## config.mk

```make
export PLATFORM = ihp-sg13g2
export DESIGN_NAME = alu_mod_unit
export DESIGN_NICKNAME = d
export VERILOG_FILES = /design/src/rtl/alu_pkg.sv /design/src/rtl/alu_mod_step.sv /design/src/rtl/alu_mod_unit.sv
export SDC_FILE = /design/constraint.sdc
export NUM_CORES = 1
export LEC_CHECK = 0
export BUFFER_PORTS_ARGS = -buffer_cell sg13g2_buf_2
export CAP_MARGIN = 40
export CORE_MARGIN = 20
export CORE_UTILIZATION = 35
export DETAILED_ROUTE_END_ITERATION = 10
export PLACE_DENSITY = 0.58
export REMOVE_ABC_BUFFERS = 1
export SLEW_MARGIN = 20
export SYNTH_ARGS = -nofsm -noshare
export SYNTH_HDL_FRONTEND = slang
export SYNTH_HIERARCHICAL = 1
export SYNTH_SLANG_ARGS = --single-unit
```

## constraint.sdc

```tcl
create_clock -name clk -period 2.3 [get_ports clk]
set_input_delay 0.115 -clock clk [delete_from_list [all_inputs] [get_ports clk]]
set_output_delay 0.115 -clock clk [all_outputs]
set_load 0.02 [all_outputs]
```

## src/rtl/alu_pkg.sv

```systemverilog
// Shared ALU definitions: select encodings, MOD engine state encoding, default width.
// Latency: none (definitions only).
// Backpressure: not applicable.
package alu_pkg;

  localparam int ALU_WIDTH = 32;

  // ALU select encodings; MOD is the one served by the multi-cycle engine.
  localparam logic [2:0] ALU_OP_ADD = 3'b000;
  localparam logic [2:0] ALU_OP_SUB = 3'b001;
  localparam logic [2:0] ALU_OP_AND = 3'b010;
  localparam logic [2:0] ALU_OP_OR  = 3'b011;
  localparam logic [2:0] ALU_OP_XOR = 3'b100;
  localparam logic [2:0] ALU_OP_SLL = 3'b101;
  localparam logic [2:0] ALU_OP_SRL = 3'b110;
  localparam logic [2:0] ALU_OP_MOD = 3'b111;

  typedef enum logic [1:0] {
    IDLE = 2'd0,
    RUN  = 2'd1,
    DONE = 2'd2
  } mod_state_t;

endpackage

```

## src/rtl/alu_mod_step.sv

```systemverilog
// One restoring shift-compare-subtract step of unsigned division (module mod_step).
// Latency: combinational.
// Backpressure: none; pure function of its inputs.
// Ports: rem (WIDTH+1 partial remainder), msb (next dividend bit), divisor,
//        rem_next (updated remainder), qbit (quotient bit produced by this step).
module mod_step #(
  parameter int WIDTH = 32
) (
  input  logic [WIDTH:0]   rem,
  input  logic             msb,
  input  logic [WIDTH-1:0] divisor,
  output logic [WIDTH:0]   rem_next,
  output logic             qbit
);

  logic [WIDTH+1:0] shifted;

  // The full remainder is kept in the compare so no bit is silently dropped;
  // the top bit is always zero while the remainder stays below the divisor.
  assign shifted = {rem, msb};

  always_comb begin
    qbit     = (shifted >= {2'b00, divisor});
    rem_next = shifted[WIDTH:0];
    if (qbit) begin
      rem_next = shifted[WIDTH:0] - {1'b0, divisor};
    end
  end

endmodule

```

## src/rtl/alu_mod_unit.sv

```systemverilog
// Multi-cycle unsigned remainder/quotient engine for the ALU MOD operation.
// Latency: WIDTH cycles from accepted start to done (1 cycle for b=0 when ALU_MOD_DIVZERO_EN).
// Backpressure: start is sampled only in IDLE/DONE; starts during RUN are dropped.
// Ports: clk, reset (sync, active-high), start, a, b -> result (a%b), quotient (a/b),
//        busy, sticky done, div_zero (only with ALU_MOD_DIVZERO_EN defined).
module alu_mod_unit
  import alu_pkg::*;
#(
  parameter int WIDTH = ALU_WIDTH
) (
  input  logic             clk,
  input  logic             reset,
  input  logic             start,
  input  logic [WIDTH-1:0] a,
  input  logic [WIDTH-1:0] b,
  output logic [WIDTH-1:0] result,
  output logic [WIDTH-1:0] quotient,
  output logic             busy,
`ifdef ALU_MOD_DIVZERO_EN
  output logic             div_zero,
`endif
  output logic             done
);

  localparam int CW = $clog2(WIDTH) + 1;
  localparam logic [CW-1:0] LAST = CW'(WIDTH - 1);

  localparam logic [1:0] ST_IDLE = IDLE;
  localparam logic [1:0] ST_RUN  = RUN;
  localparam logic [1:0] ST_DONE = DONE;

  logic [1:0]       state;
  logic [WIDTH-1:0] dividend;   // shifts out dividend bits at the top, takes quotient bits at the bottom
  logic [WIDTH-1:0] divisor;
  logic [WIDTH:0]   rem;
  logic [CW-1:0]    count;

  logic [WIDTH:0]   rem_next;
  logic             qbit;
  logic [WIDTH-1:0] div_next;

  mod_step #(.WIDTH(WIDTH)) u_step (
    .rem      (rem),
    .msb      (dividend[WIDTH-1]),
    .divisor  (divisor),
    .rem_next (rem_next),
    .qbit     (qbit)
  );

  // After WIDTH shifts the dividend register holds exactly the quotient.
  assign div_next = {dividend[WIDTH-2:0], qbit};

  always_ff @(posedge clk) begin
    if (reset) begin
      state    <= ST_IDLE;
      dividend <= '0;
      divisor  <= '0;
      rem      <= '0;
      count    <= '0;
      result   <= '0;
      quotient <= '0;
`ifdef ALU_MOD_DIVZERO_EN
      div_zero <= 1'b0;
`endif
    end else begin
      case (state)
        ST_IDLE, ST_DONE: begin
          if (start) begin
            dividend <= a;
            divisor  <= b;
            rem      <= '0;
            count    <= '0;
            state    <= ST_RUN;
`ifdef ALU_MOD_DIVZERO_EN
            div_zero <= 1'b0;
`endif
          end
        end
        ST_RUN: begin
`ifdef ALU_MOD_DIVZERO_EN
          // Zero divisor short-circuits on the first RUN cycle; the dividend is still unshifted.
          if (divisor == '0) begin
            result   <= dividend;
            quotient <= '1;
            div_zero <= 1'b1;
            state    <= ST_DONE;
          end else
`endif
          begin
            dividend <= div_next;
            rem      <= rem_next;
            count    <= count + CW'(1);
            if (count == LAST) begin
              result   <= rem_next[WIDTH-1:0];
              quotient <= div_next;
              state    <= ST_DONE;
            end
          end
        end
        default: state <= ST_IDLE;
      endcase
    end
  end

  assign busy = (state == ST_RUN);
  assign done = (state == ST_DONE);

endmodule
```

==> reports/results.ini, run 1 <==
[global_routing]
globalRouteOverflowTotal=0
grt_pass1_vias=8991
grt_usage=0.0685
grt_max_degree=17
grt_pass1_wl_mm=58.9
antenna_found_initial=0

[synthesis]
synth_compound_area_frac=0.140
yosysSeqAreaShare=0.447
ys_warn_count=4
syn_avg_cell_area_um2=16.4
syn_area_um2=18500
synthFlopType=dfrbpq_1
synthDistinctLibCells=36
synth_area_leaders=dfrbpq_1 (45%), nand2_2 (7.6%), nor2_1 (5.3%)
synth_comb_area_leader=simple AND/OR/NAND/NOR gates
synthTopCellsByCount=dfrbpq_1 (169), nor2_1 (136), nand2_2 (129)
yosys.area_share.simple=0.249
synth_cells=1130
synth_top_area_share=0.447
synthXorXnorAreaFrac=0.0525
muxShareOfSynthArea=0.0353
synth_largest_area_cell=dfrbpq_1
ys_ff_latch=169
synth_most_common_cell=dfrbpq_1

[floorplan]
core_um2=52000
initial_utilization=0.356
die_x_um=270
taps=0
io_pins=133
rows=60
die_height_um=270
dieArea_um2=72900

[final_layout]
area_delta_synth_final_pct=23.9
fillCellCount=3221
antenna_cells=0
nets=1639
design_area_um2=23000
drive_above_1_share=0.265
final_util=0.441

[pwr]
leakagePower_uw=1.93
power_density_nw_per_um2=469
ir_drop_v=0.00959
power_uw=10800

[clock_network]
h-tree-depth=5
tritoncts=done
clk_pin_slew_worst_paths_ns=0.03
cts_sinks=169
root_buffer=buf_8
clk_latency_ns=0.38
cts_buffers=49
cts_buffer_depth=3

[routing]
metal4_length_um=387
vias=8460
ant_nets=0
wl_metal2_mm=20.5
vias_per_cell=5.36
route.detailed.drc=0
wl_metal3_mm=17.0
wl_per_cell_um=24.0
initialDrtViolationCount=327
first_pass_iters=4
wirelength_mm=37.8

[worst_setup_path]
rrSetupSlack_ns=0.13
required_ns=2.55
cp_common_cell=a221oi_1
cp.arrival_ns=2.42
worstPathMaxFanout=8
critPathLaunch=divisor[0]
reg2regPathDepth=16
timing.rr.end=rem[23]
cp_slowest_cell=dfrbpq_1
crit_chain=nor2b_2 > a221oi_1 > a21o_1 > a221oi_1 > a21oi_2 > o21ai_1 > buf_2 > a21oi_2 > a221oi_1 > o21ai_1 > buf_8 > and2_1 > mux2_1 > xnor2_1 > a22oi_1 > nor2_1
critPathLaunchType=flip-flop
reg2reg_from=divisor[0]
crit_path_end=rem[23]
critical-path-max-stage-delay_ns=0.20
crit_type=reg -> reg
crit_path_end_kind=flip-flop

[sta]
tns_ns=0
fin_crit_sh=0.944
rsz0062_at_grt=yes
whs_ns=0.0338
max_freq_mhz=461
setup_violations=0
tightest_slew_ns=0.267
finalHoldViolCount=0
slew_viol_final=0
drv_fanout=1
fin_skew_ns=0.00850
period_needed_ns=2.17
max_slew_margin=0.894

[status]
violations=fanout limit
status=complete, but fails checks

[placement]
gp_congestion=0.517
dp.final_hpwl_mm=29.2
portBuffers=132
place_area_um2=20600

[run]
maxCapViolCount=0

[hold_path]
hp-class=in -> reg
holdPathStages=4

worst max-delay path, delay by kind of cell (launching register included):
| kind | cells | cell delay (ns) |
|---|---|---|
| multiplexers | 1 | 0.12 |
| AO/OA/AOI/OAI | 9 | 1.09 |
| XOR/XNOR | 1 | 0.12 |
| AND/OR/NAND/NOR | 3 | 0.28 |
| buffers and inverters | 2 | 0.24 |
| flip-flops | 1 | 0.20 |
where the power goes:
group          total (uW)  switching [uW]  internal (uW)
Clock                3080            1000           2080
Combinational        3250            1780           1470
Sequential           4450             168           4280
Total               10800            2950           7820
registers in the layout, summed over array words and instances, names as in the netlist:
| name | count |
|---|---|
| rem | 33 |
| dividend | 32 |
| divisor | 32 |
| quotient | 32 |
| result | 32 |
| count | 6 |
| state | 2 |
layer usage:
| layer | vias up | GRT usage | share of wire |
|---|---|---|---|
| Metal5 | - | 0 | 0 |
| Metal1 | 4629 | - | - |
| Metal4 | 0 | 0 | 0.010 |
| Metal2 | 3736 | 0.168 | 0.54 |
| Metal3 | 95 | 0.112 | 0.45 |
cell families (layout without fill, tap and decap cells):
kind of cell,Yosys count,in the layout
muxes,36,36
DFF,169,169
xor gates and xnor gates,67,67
and+or+nand+nor,521,521
AOI/OAI and AO/OA,231,231
buffers and inverters,105,386
other,1,169
final cells by class:
type / count / area (um^2) / share of cell area
Clock buffer: 49 / 1500 / 0.0655
Clock inverter: 9 / 49.0 / 0.00213
Inverter: 32 / 198 / 0.00861
Multi-Input combinational cell: 855 / 8910 / 0.388
Sequential cell: 169 / 8290 / 0.361
Tie cell: 169 / 1230 / 0.0534
Timing Repair Buffer: 296 / 2780 / 0.121
cell usage in the layout, fill, tap and decap left out, types with 36 or more instances in the layout:
cell      instances
a21oi_2          65
inv_1            38
nand2_2         129
xnor2_1          58
a21oi_1          67
a22oi_1          38
buf_2           142
nor3_1           37
mux2_1           36
tiehi           169
dfrbpq_1        162
o21ai_1          39
buf_1           116
nand2_1         116
nor2_1          132
worst min-delay path by stage:
stage                 from           end  slack [ns]
5_1_grt              a[22]  dividend[22]       0.008
3_3_place_gp    result[11]    result[11]        0.28
2_1_floorplan        reset   quotient[0]        0.16
6_report             a[19]  dividend[19]        0.03
3_5_place_dp   quotient[1]   quotient[1]        0.28
4_1_cts              a[12]  dividend[12]       0.002
per-stage QoR:
stage	std cells	setup slack, ns
finish	1579	0.130
detailed placement	1471	-0.0447
global placement	1471	0.00251
CTS	1564	0.00161
global route	1579	-0.0138
floorplan	1225	-1.74
what timing repair did:
action	CTS	global route
endpoints found under the setup margin	11	63
hold buffers	33	0
setup buffers	2	15
gates resized for setup	5	24
endpoints found under the hold margin	33	0
pin swaps	8	15
No activity file was read; power rests on OpenSTA's default activity.
==> run 2, diff against run 1 <==
--- a/config.mk
+++ b/config.mk
@@ -10,7 +10,7 @@
 export CORE_MARGIN = 20
 export CORE_UTILIZATION = 35
 export DETAILED_ROUTE_END_ITERATION = 10
-export PLACE_DENSITY = 0.58
+export PLACE_DENSITY = 0.56
 export REMOVE_ABC_BUFFERS = 1
 export SLEW_MARGIN = 20
 export SYNTH_ARGS = -nofsm -noshare
==> constraint.sdc (replaced) <==
create_clock -name clk -period 2.5 [get_ports clk]
set_input_delay 0.125 -clock clk [delete_from_list [all_inputs] [get_ports clk]]
set_output_delay 0.125 -clock clk [all_outputs]
set_load 0.02 [all_outputs]
==> run 2 against run 1 <==
Net effect:
- the flow still finishes with violations (fanout limit)
- global-route usage is 0.076 points lower
- worst hold slack better by 0.011 ns
- clock skew is 0.0028 ns lower
- largest cell class unchanged
==> reports/results.ini, run 2 (synthesis gave the netlist of run 1 again) <==
[run]
maxCapViolCount=0  ; unchanged

[sta]
timing.final.ws_setup_ns=0.203  ; +0.0735 ns
fin_skew_ns=0.00573  ; -0.00277 ns
finalHoldViolCount=0  ; unchanged
tightest_slew_ns=0.546  ; +0.279 ns
max_slew_margin=0.782  ; -0.111
period_needed_ns=2.30  ; +0.127 ns
drv_fanout=1  ; unchanged
setup_violations=0  ; unchanged
slew_viol_final=0  ; unchanged
fin_crit_sh=0.919  ; -0.0249
tns_ns=0  ; unchanged
max_freq_mhz=435  ; -5.5%

[global_routing]
grt_max_degree=17  ; unchanged
grt_pass1_wl_mm=58.1  ; -1.3%
grt_pass1_vias=8955  ; -0.40%
globalRouteOverflowTotal=0  ; unchanged
antenna_found_initial=0  ; unchanged
grt_usage=0.0678  ; -0.000759

[floorplan]
dieArea_um2=72900  ; unchanged
die_x_um=270  ; unchanged
core_um2=52000  ; unchanged
die_height_um=270  ; unchanged
initial_utilization=0.356  ; unchanged
taps=0  ; unchanged
rows=60  ; unchanged
io_pins=133  ; unchanged

[routing]
vias=8405  ; -0.65%
route.detailed.drc=0  ; unchanged
vias_per_cell=5.41  ; +0.88%
initialDrtViolationCount=360  ; +10%
first_pass_iters=4  ; unchanged
ant_nets=0  ; unchanged
wirelength_mm=37.4  ; -1.0%
wl_per_cell_um=24.1  ; +0.49%

[final_layout]
mostFrequentLayoutCell=tiehi
antenna_cells=0  ; unchanged
final_cell_mix=tiehi (169), dfrbpq_1 (168), buf_2 (140)
nets=1615  ; -1.5%
area_delta_synth_final_pct=22.3
largest_register_ffs=33  ; unchanged
drive_above_1_share=0.255  ; -0.00942
largest-register=rem
final_util=0.435  ; -0.00586

[clock_network]
cts_buffer_depth=3  ; unchanged
h-tree-depth=5  ; unchanged
clk_pin_slew_worst_paths_ns=0.03  ; about the same
tritoncts=done
root_buffer=buf_8
clk_latency_ns=0.37  ; about the same
cts_buffers=49  ; unchanged
cts_sinks=169  ; unchanged

[worst_setup_path]
critPathLaunchType=flip-flop
worstPathMaxFanout=8  ; unchanged
crit_path_end_kind=flip-flop
required_ns=2.75  ; +0.20 ns
cp.arrival_ns=2.54  ; +0.12 ns
crit_type=reg -> reg

[status]
status=complete, but fails checks
violations=fanout limit

[pwr]
combinationalPowerShare=0.285  ; -0.016
p_clk_frac=0.293  ; +0.007
ir_drop_v=0.00780  ; -19%
power_density_nw_per_um2=429  ; -8.6%
leakagePower_uw=1.95  ; +0.81%
switching_power_uw=2650  ; -10%
p_sw_frac=0.273  ; -0.000738
power_frac_seq=0.422  ; +0.009
p_int_uw=7060  ; -9.7%

[placement]
dp.final_hpwl_mm=29.1  ; -0.30%
pre_cts_slack_ns=0.144  ; +0.189 ns
portBuffers=132  ; unchanged
gp_congestion=0.508  ; -1.9%

[hold_path]
hp-class=in -> reg

[run 2: cell count changes in the layout (fill, tap and decap cells not counted), moves of 4 or more]
cell | before | now
a21oi_2 | 65 | 61
a21oi_1 | 67 | 71
dfrbpq_2 | 7 | 1
dfrbpq_1 | 162 | 168
nor2_1 | 132 | 136
nor2_2 | 4 | 0
buf_1 | 116 | 95
[run 2: cell type report]
type | instances | area [um^2]
Sequential cell | 169 | 8280
Timing Repair Buffer | 272 | 2560
Clock inverter | 9 | 49.0
Clock buffer | 49 | 1500
Tie cell | 169 | 1230
Multi-Input combinational cell | 855 | 8850
Inverter | 32 | 187
Fill cell | 3226 | 29400
[run 2: critical path, cell delays in order, from the launching register on]
cell and delay [ns]:
dfrbpq_1 0.22, xor2_1 0.14, or4_1 0.27, nor2b_2 0.08, nand2_1 0.07, a21oi_1 0.09
o21ai_1 0.07, buf_2 0.10, a21oi_2 0.10, a221oi_1 0.11, o21ai_1 0.17, buf_4 0.17
buf_4 0.14, inv_4 0.05, a21oi_1 0.08, xor2_1 0.16, a22oi_1 0.10, nor2_1 0.06
[run 2: final timing paths]
kind                from            to  slack (ns)  cells after the start
max          divisor[10]       rem[17]        0.20                     17
min                a[19]  dividend[19]        0.05                      4
max reg2reg  divisor[10]       rem[17]        0.20                     17
min reg2reg   result[20]    result[20]        0.29                      2
[run 2: stage by stage]
stage / total power [uW] / instance area (um^2) / hold WS [ns] / std cells
global route: 10200 / 22700 / 0.0120 / 1555
finish: 9710 / 22700 / 0.0450 / 1555
CTS: 9660 / 22600 / 0.0152 / 1548
floorplan: 6200 / 18500 / 0.175 / 1225
global placement: 6730 / 20500 / 0.283 / 1457
detailed placement: 6740 / 20500 / 0.284 / 1457
[run 2: metal layers]
layer	GRT usage	vias to the layer above	share of wire	wire, um
Metal3	0.111	95	0.44	16500
Metal5	0	-	0	0
Metal2	0.166	3741	0.55	20400
Metal1	-	4569	-	-
Metal4	0	0	0.013	488
[run 2: power groups by stage]
| stage | combinational (uW) | clock, uW | sequential (uW) |
|---|---|---|---|
| detailed placement | 2600 | 0 | 4140 |
| global route | 3070 | 3030 | 4130 |
| CTS | 2650 | 2900 | 4100 |
| global placement | 2600 | 0 | 4130 |
| floorplan | 2120 | 0 | 4080 |
| finish | 2770 | 2840 | 4100 |
[run 2: what timing repair did]
item	in CTS	in global routing
setup endpoints to repair	0	55
hold buffers	33	0
hold endpoints to repair	33	0
resized for setup	0	11
setup buffers	0	7
==> run 3, diff against run 2 <==
--- a/config.mk
+++ b/config.mk
@@ -10,7 +10,7 @@
 export CORE_MARGIN = 20
 export CORE_UTILIZATION = 35
 export DETAILED_ROUTE_END_ITERATION = 10
-export PLACE_DENSITY = 0.56
+export PLACE_DENSITY = 0.58
 export REMOVE_ABC_BUFFERS = 1
 export SLEW_MARGIN = 20
 export SYNTH_ARGS = -nofsm -noshare
==> constraint.sdc (replaced) <==
create_clock -name clk -period 1.9 [get_ports clk]
set_input_delay 0.095 -clock clk [delete_from_list [all_inputs] [get_ports clk]]
set_output_delay 0.095 -clock clk [all_outputs]
set_load 0.02 [all_outputs]
==> run 3 against run 2 <==
Net effect:
- the run ends with fanout limit, setup timing unresolved
- sequential share of layout area fell by 2.6 points
- clock power increased by 31%
- setup slack worse by 0.55 ns
- fmax rose by 2.1%
- combinational power is 76% higher
- die area did not move
- core utilization is 3.4 points higher
- design area rose by 7.8%
- wire length grew 6.7%
- sequential cell count did not move
- via count up 7.9%
- critical path type unchanged
==> reports/results.ini, run 3 (synthesis gave the netlist of run 1 again) <==
[status]
status=complete, but fails checks
violations=fanout limit, setup timing

[floorplan]
die_x_um=270  ; unchanged
rows=60  ; unchanged
taps=0  ; unchanged
core_um2=52000  ; unchanged
dieArea_um2=72900  ; unchanged
io_pins=133  ; unchanged
die_height_um=270  ; unchanged
initial_utilization=0.356  ; unchanged

[routing]
vias=9072  ; +7.9%
initialDrtViolationCount=356  ; -1.1%
vias_per_cell=5.24  ; -3.0%
metal4_length_um=775  ; +59%
route.detailed.drc=0  ; unchanged
wirelength_mm=40.0  ; +6.7%
wl_metal2_mm=22.1  ; +7.9%
ant_nets=0  ; unchanged
wl_metal3_mm=17.1  ; +3.7%
wl_per_cell_um=23.1  ; -4.0%
first_pass_iters=4  ; unchanged

[worst_setup_path]
required_ns=2.15  ; -0.60 ns
rrSetupSlack_ns=-0.35  ; -0.55 ns
timing.rr.end=rem[23]
cp_num_buf_inv=3  ; -1
crit_chain=nor2b_2 > a221oi_1 > a21o_1 > a221oi_1 > a21oi_1 > o21ai_1 > buf_2 > a21oi_2 > a221oi_1 > o21ai_1 > buf_2 > buf_1 > and2_1 > mux2_1 > xnor2_1 > a22oi_1 > nor2_1
worstPathMaxFanout=5  ; -3
cp_slowest_cell=a221oi_1
cp.arrival_ns=2.50  ; -0.04 ns
cp_common_cell=a221oi_1
critical-path-max-stage-delay_ns=0.21  ; -0.06 ns
crit_type=reg -> reg
reg2reg_from=divisor[0]
crit_family=compound AO/OA/AOI/OAI gates
critPathLaunch=divisor[0]
crit_path_end=rem[23]
critPathLaunchType=flip-flop
reg2regPathDepth=17  ; unchanged
critical_path_cell_count=17  ; unchanged
crit_path_end_kind=flip-flop

[placement]
dp.final_hpwl_mm=30.6  ; +5.2%
gp_congestion=0.515  ; +1.5%
place_area_um2=21500  ; +5.3%
pre_cts_slack_ns=-0.349  ; -0.494 ns
portBuffers=132  ; unchanged

[global_routing]
antenna_found_initial=0  ; unchanged
grt_pass1_wl_mm=62.8  ; +8.1%
grt_pass1_vias=9591  ; +7.1%
grt_max_degree=17  ; unchanged
grt_usage=0.0725  ; +0.00474
globalRouteOverflowTotal=0  ; unchanged

[final_layout]
drive_above_1_share=0.253  ; -0.00270
nets=1790  ; +11%
final_cell_mix=buf_1 (229), tiehi (169), dfrbpq_1 (165)
design_area_um2=24400  ; +7.8%
largest-register=rem
largest_register_ffs=33  ; unchanged
mostFrequentLayoutCell=buf_1
fillCellCount=3184  ; -1.3%
area_delta_synth_final_pct=31.8
antenna_cells=0  ; unchanged

[clock_network]
cts_sinks=169  ; unchanged
cts_buffers=49  ; unchanged
tritoncts=done
root_buffer=buf_8
clk_latency_ns=0.38  ; about the same
clk_pin_slew_worst_paths_ns=0.03  ; about the same
cts_buffer_depth=3  ; unchanged
h-tree-depth=5  ; unchanged

[sta]
fin_crit_sh=1.18  ; +0.266
fin_skew_ns=0.0124  ; +0.00672 ns
finalHoldViolCount=0  ; unchanged
rsz0062_at_grt=yes
drv_fanout=1  ; unchanged
period_needed_ns=2.25  ; -0.0466 ns
tightest_slew_ns=0.306  ; -0.240 ns
slew_viol_final=0  ; unchanged
timing.final.ws_setup_ns=-0.350  ; -0.553 ns
max_freq_mhz=444  ; +2.1%
max_slew_margin=0.878  ; +0.0957
setup_violations=67  ; +67

[pwr]
leakagePower_uw=1.85  ; -4.7%
ir_drop_v=0.0599  ; +670%
power_density_nw_per_um2=570  ; +33%

[hold_path]
hp-class=in -> reg

[run]
maxCapViolCount=0  ; unchanged

-- run 3: area by class of cell --
| cell class | count | area (um^2) | share of cell area |
|---|---|---|---|
| Clock buffer | 49 | 1500 | 0.0616 |
| Clock inverter | 9 | 49.0 | 0.00201 |
| Inverter | 32 | 194 | 0.00795 |
| Multi-Input combinational cell | 855 | 8930 | 0.366 |
| Sequential cell | 169 | 8290 | 0.339 |
| Tie cell | 169 | 1230 | 0.0502 |
| Timing Repair Buffer | 447 | 4230 | 0.173 |
-- run 3: worst min path at each step --
| stage | startpoint | cells after the start | to |
|---|---|---|---|
| detailed placement | b[6] | 3 | divisor[6] |
| finish | a[1] | 4 | dividend[1] |
| floorplan | reset | 1 | quotient[0] |
| global placement | b[26] | 3 | divisor[26] |
| CTS | a[1] | 4 | dividend[1] |
| global route | a[23] | 4 | dividend[23] |
-- run 3: timing repair --
action,CTS,global route
hold buffers,56,0
pin swaps,52,36
setup buffers,16,5
setup endpoints to repair,67,67
gates resized for setup,36,15
hold endpoints to repair,56,0
-- run 3: stage by stage --
stage,total power [uW],utilization,TNS [ns],instances,hold slack [ns]
floorplan,7540,-,-173.02,1225,0.145
global placement,9230,0.414,-15.58,1598,0.267
detailed placement,9240,0.414,-18.09,1598,0.270
CTS,13600,0.467,-15.39,1727,0.00314
global route,14600,0.469,-30.29,1730,0.00243
finish,13900,0.469,-18.27,1730,0.0255
-- run 3: layer usage --
metal / vias up / global-route usage / part of all wire
Metal3: 117 / 0.113 / 0.43
Metal2: 4032 / 0.184 / 0.55
Metal1: 4923 / - / -
Metal5: - / 0 / 0
Metal4: 0 / 0 / 0.019
-- run 3: report_power, final --
part	switching, uW	total, uW	internal [uW]
clock	1220	3730	2510
sequential	132	5310	5180
combinational	2450	4870	2420
total	3800	13900	10100
-- run 3: worst register-to-register path: cells and delay by family (launching register included) --
| family | cells | stage delay, ns |
|---|---|---|
| xor gates and xnor gates | 1 | 0.12 |
| muxes | 1 | 0.12 |
| and+or+nand+nor | 3 | 0.26 |
| AOI/OAI and AO/OA | 9 | 1.13 |
| buffers and inverters | 3 | 0.33 |
| DFF | 1 | 0.19 |
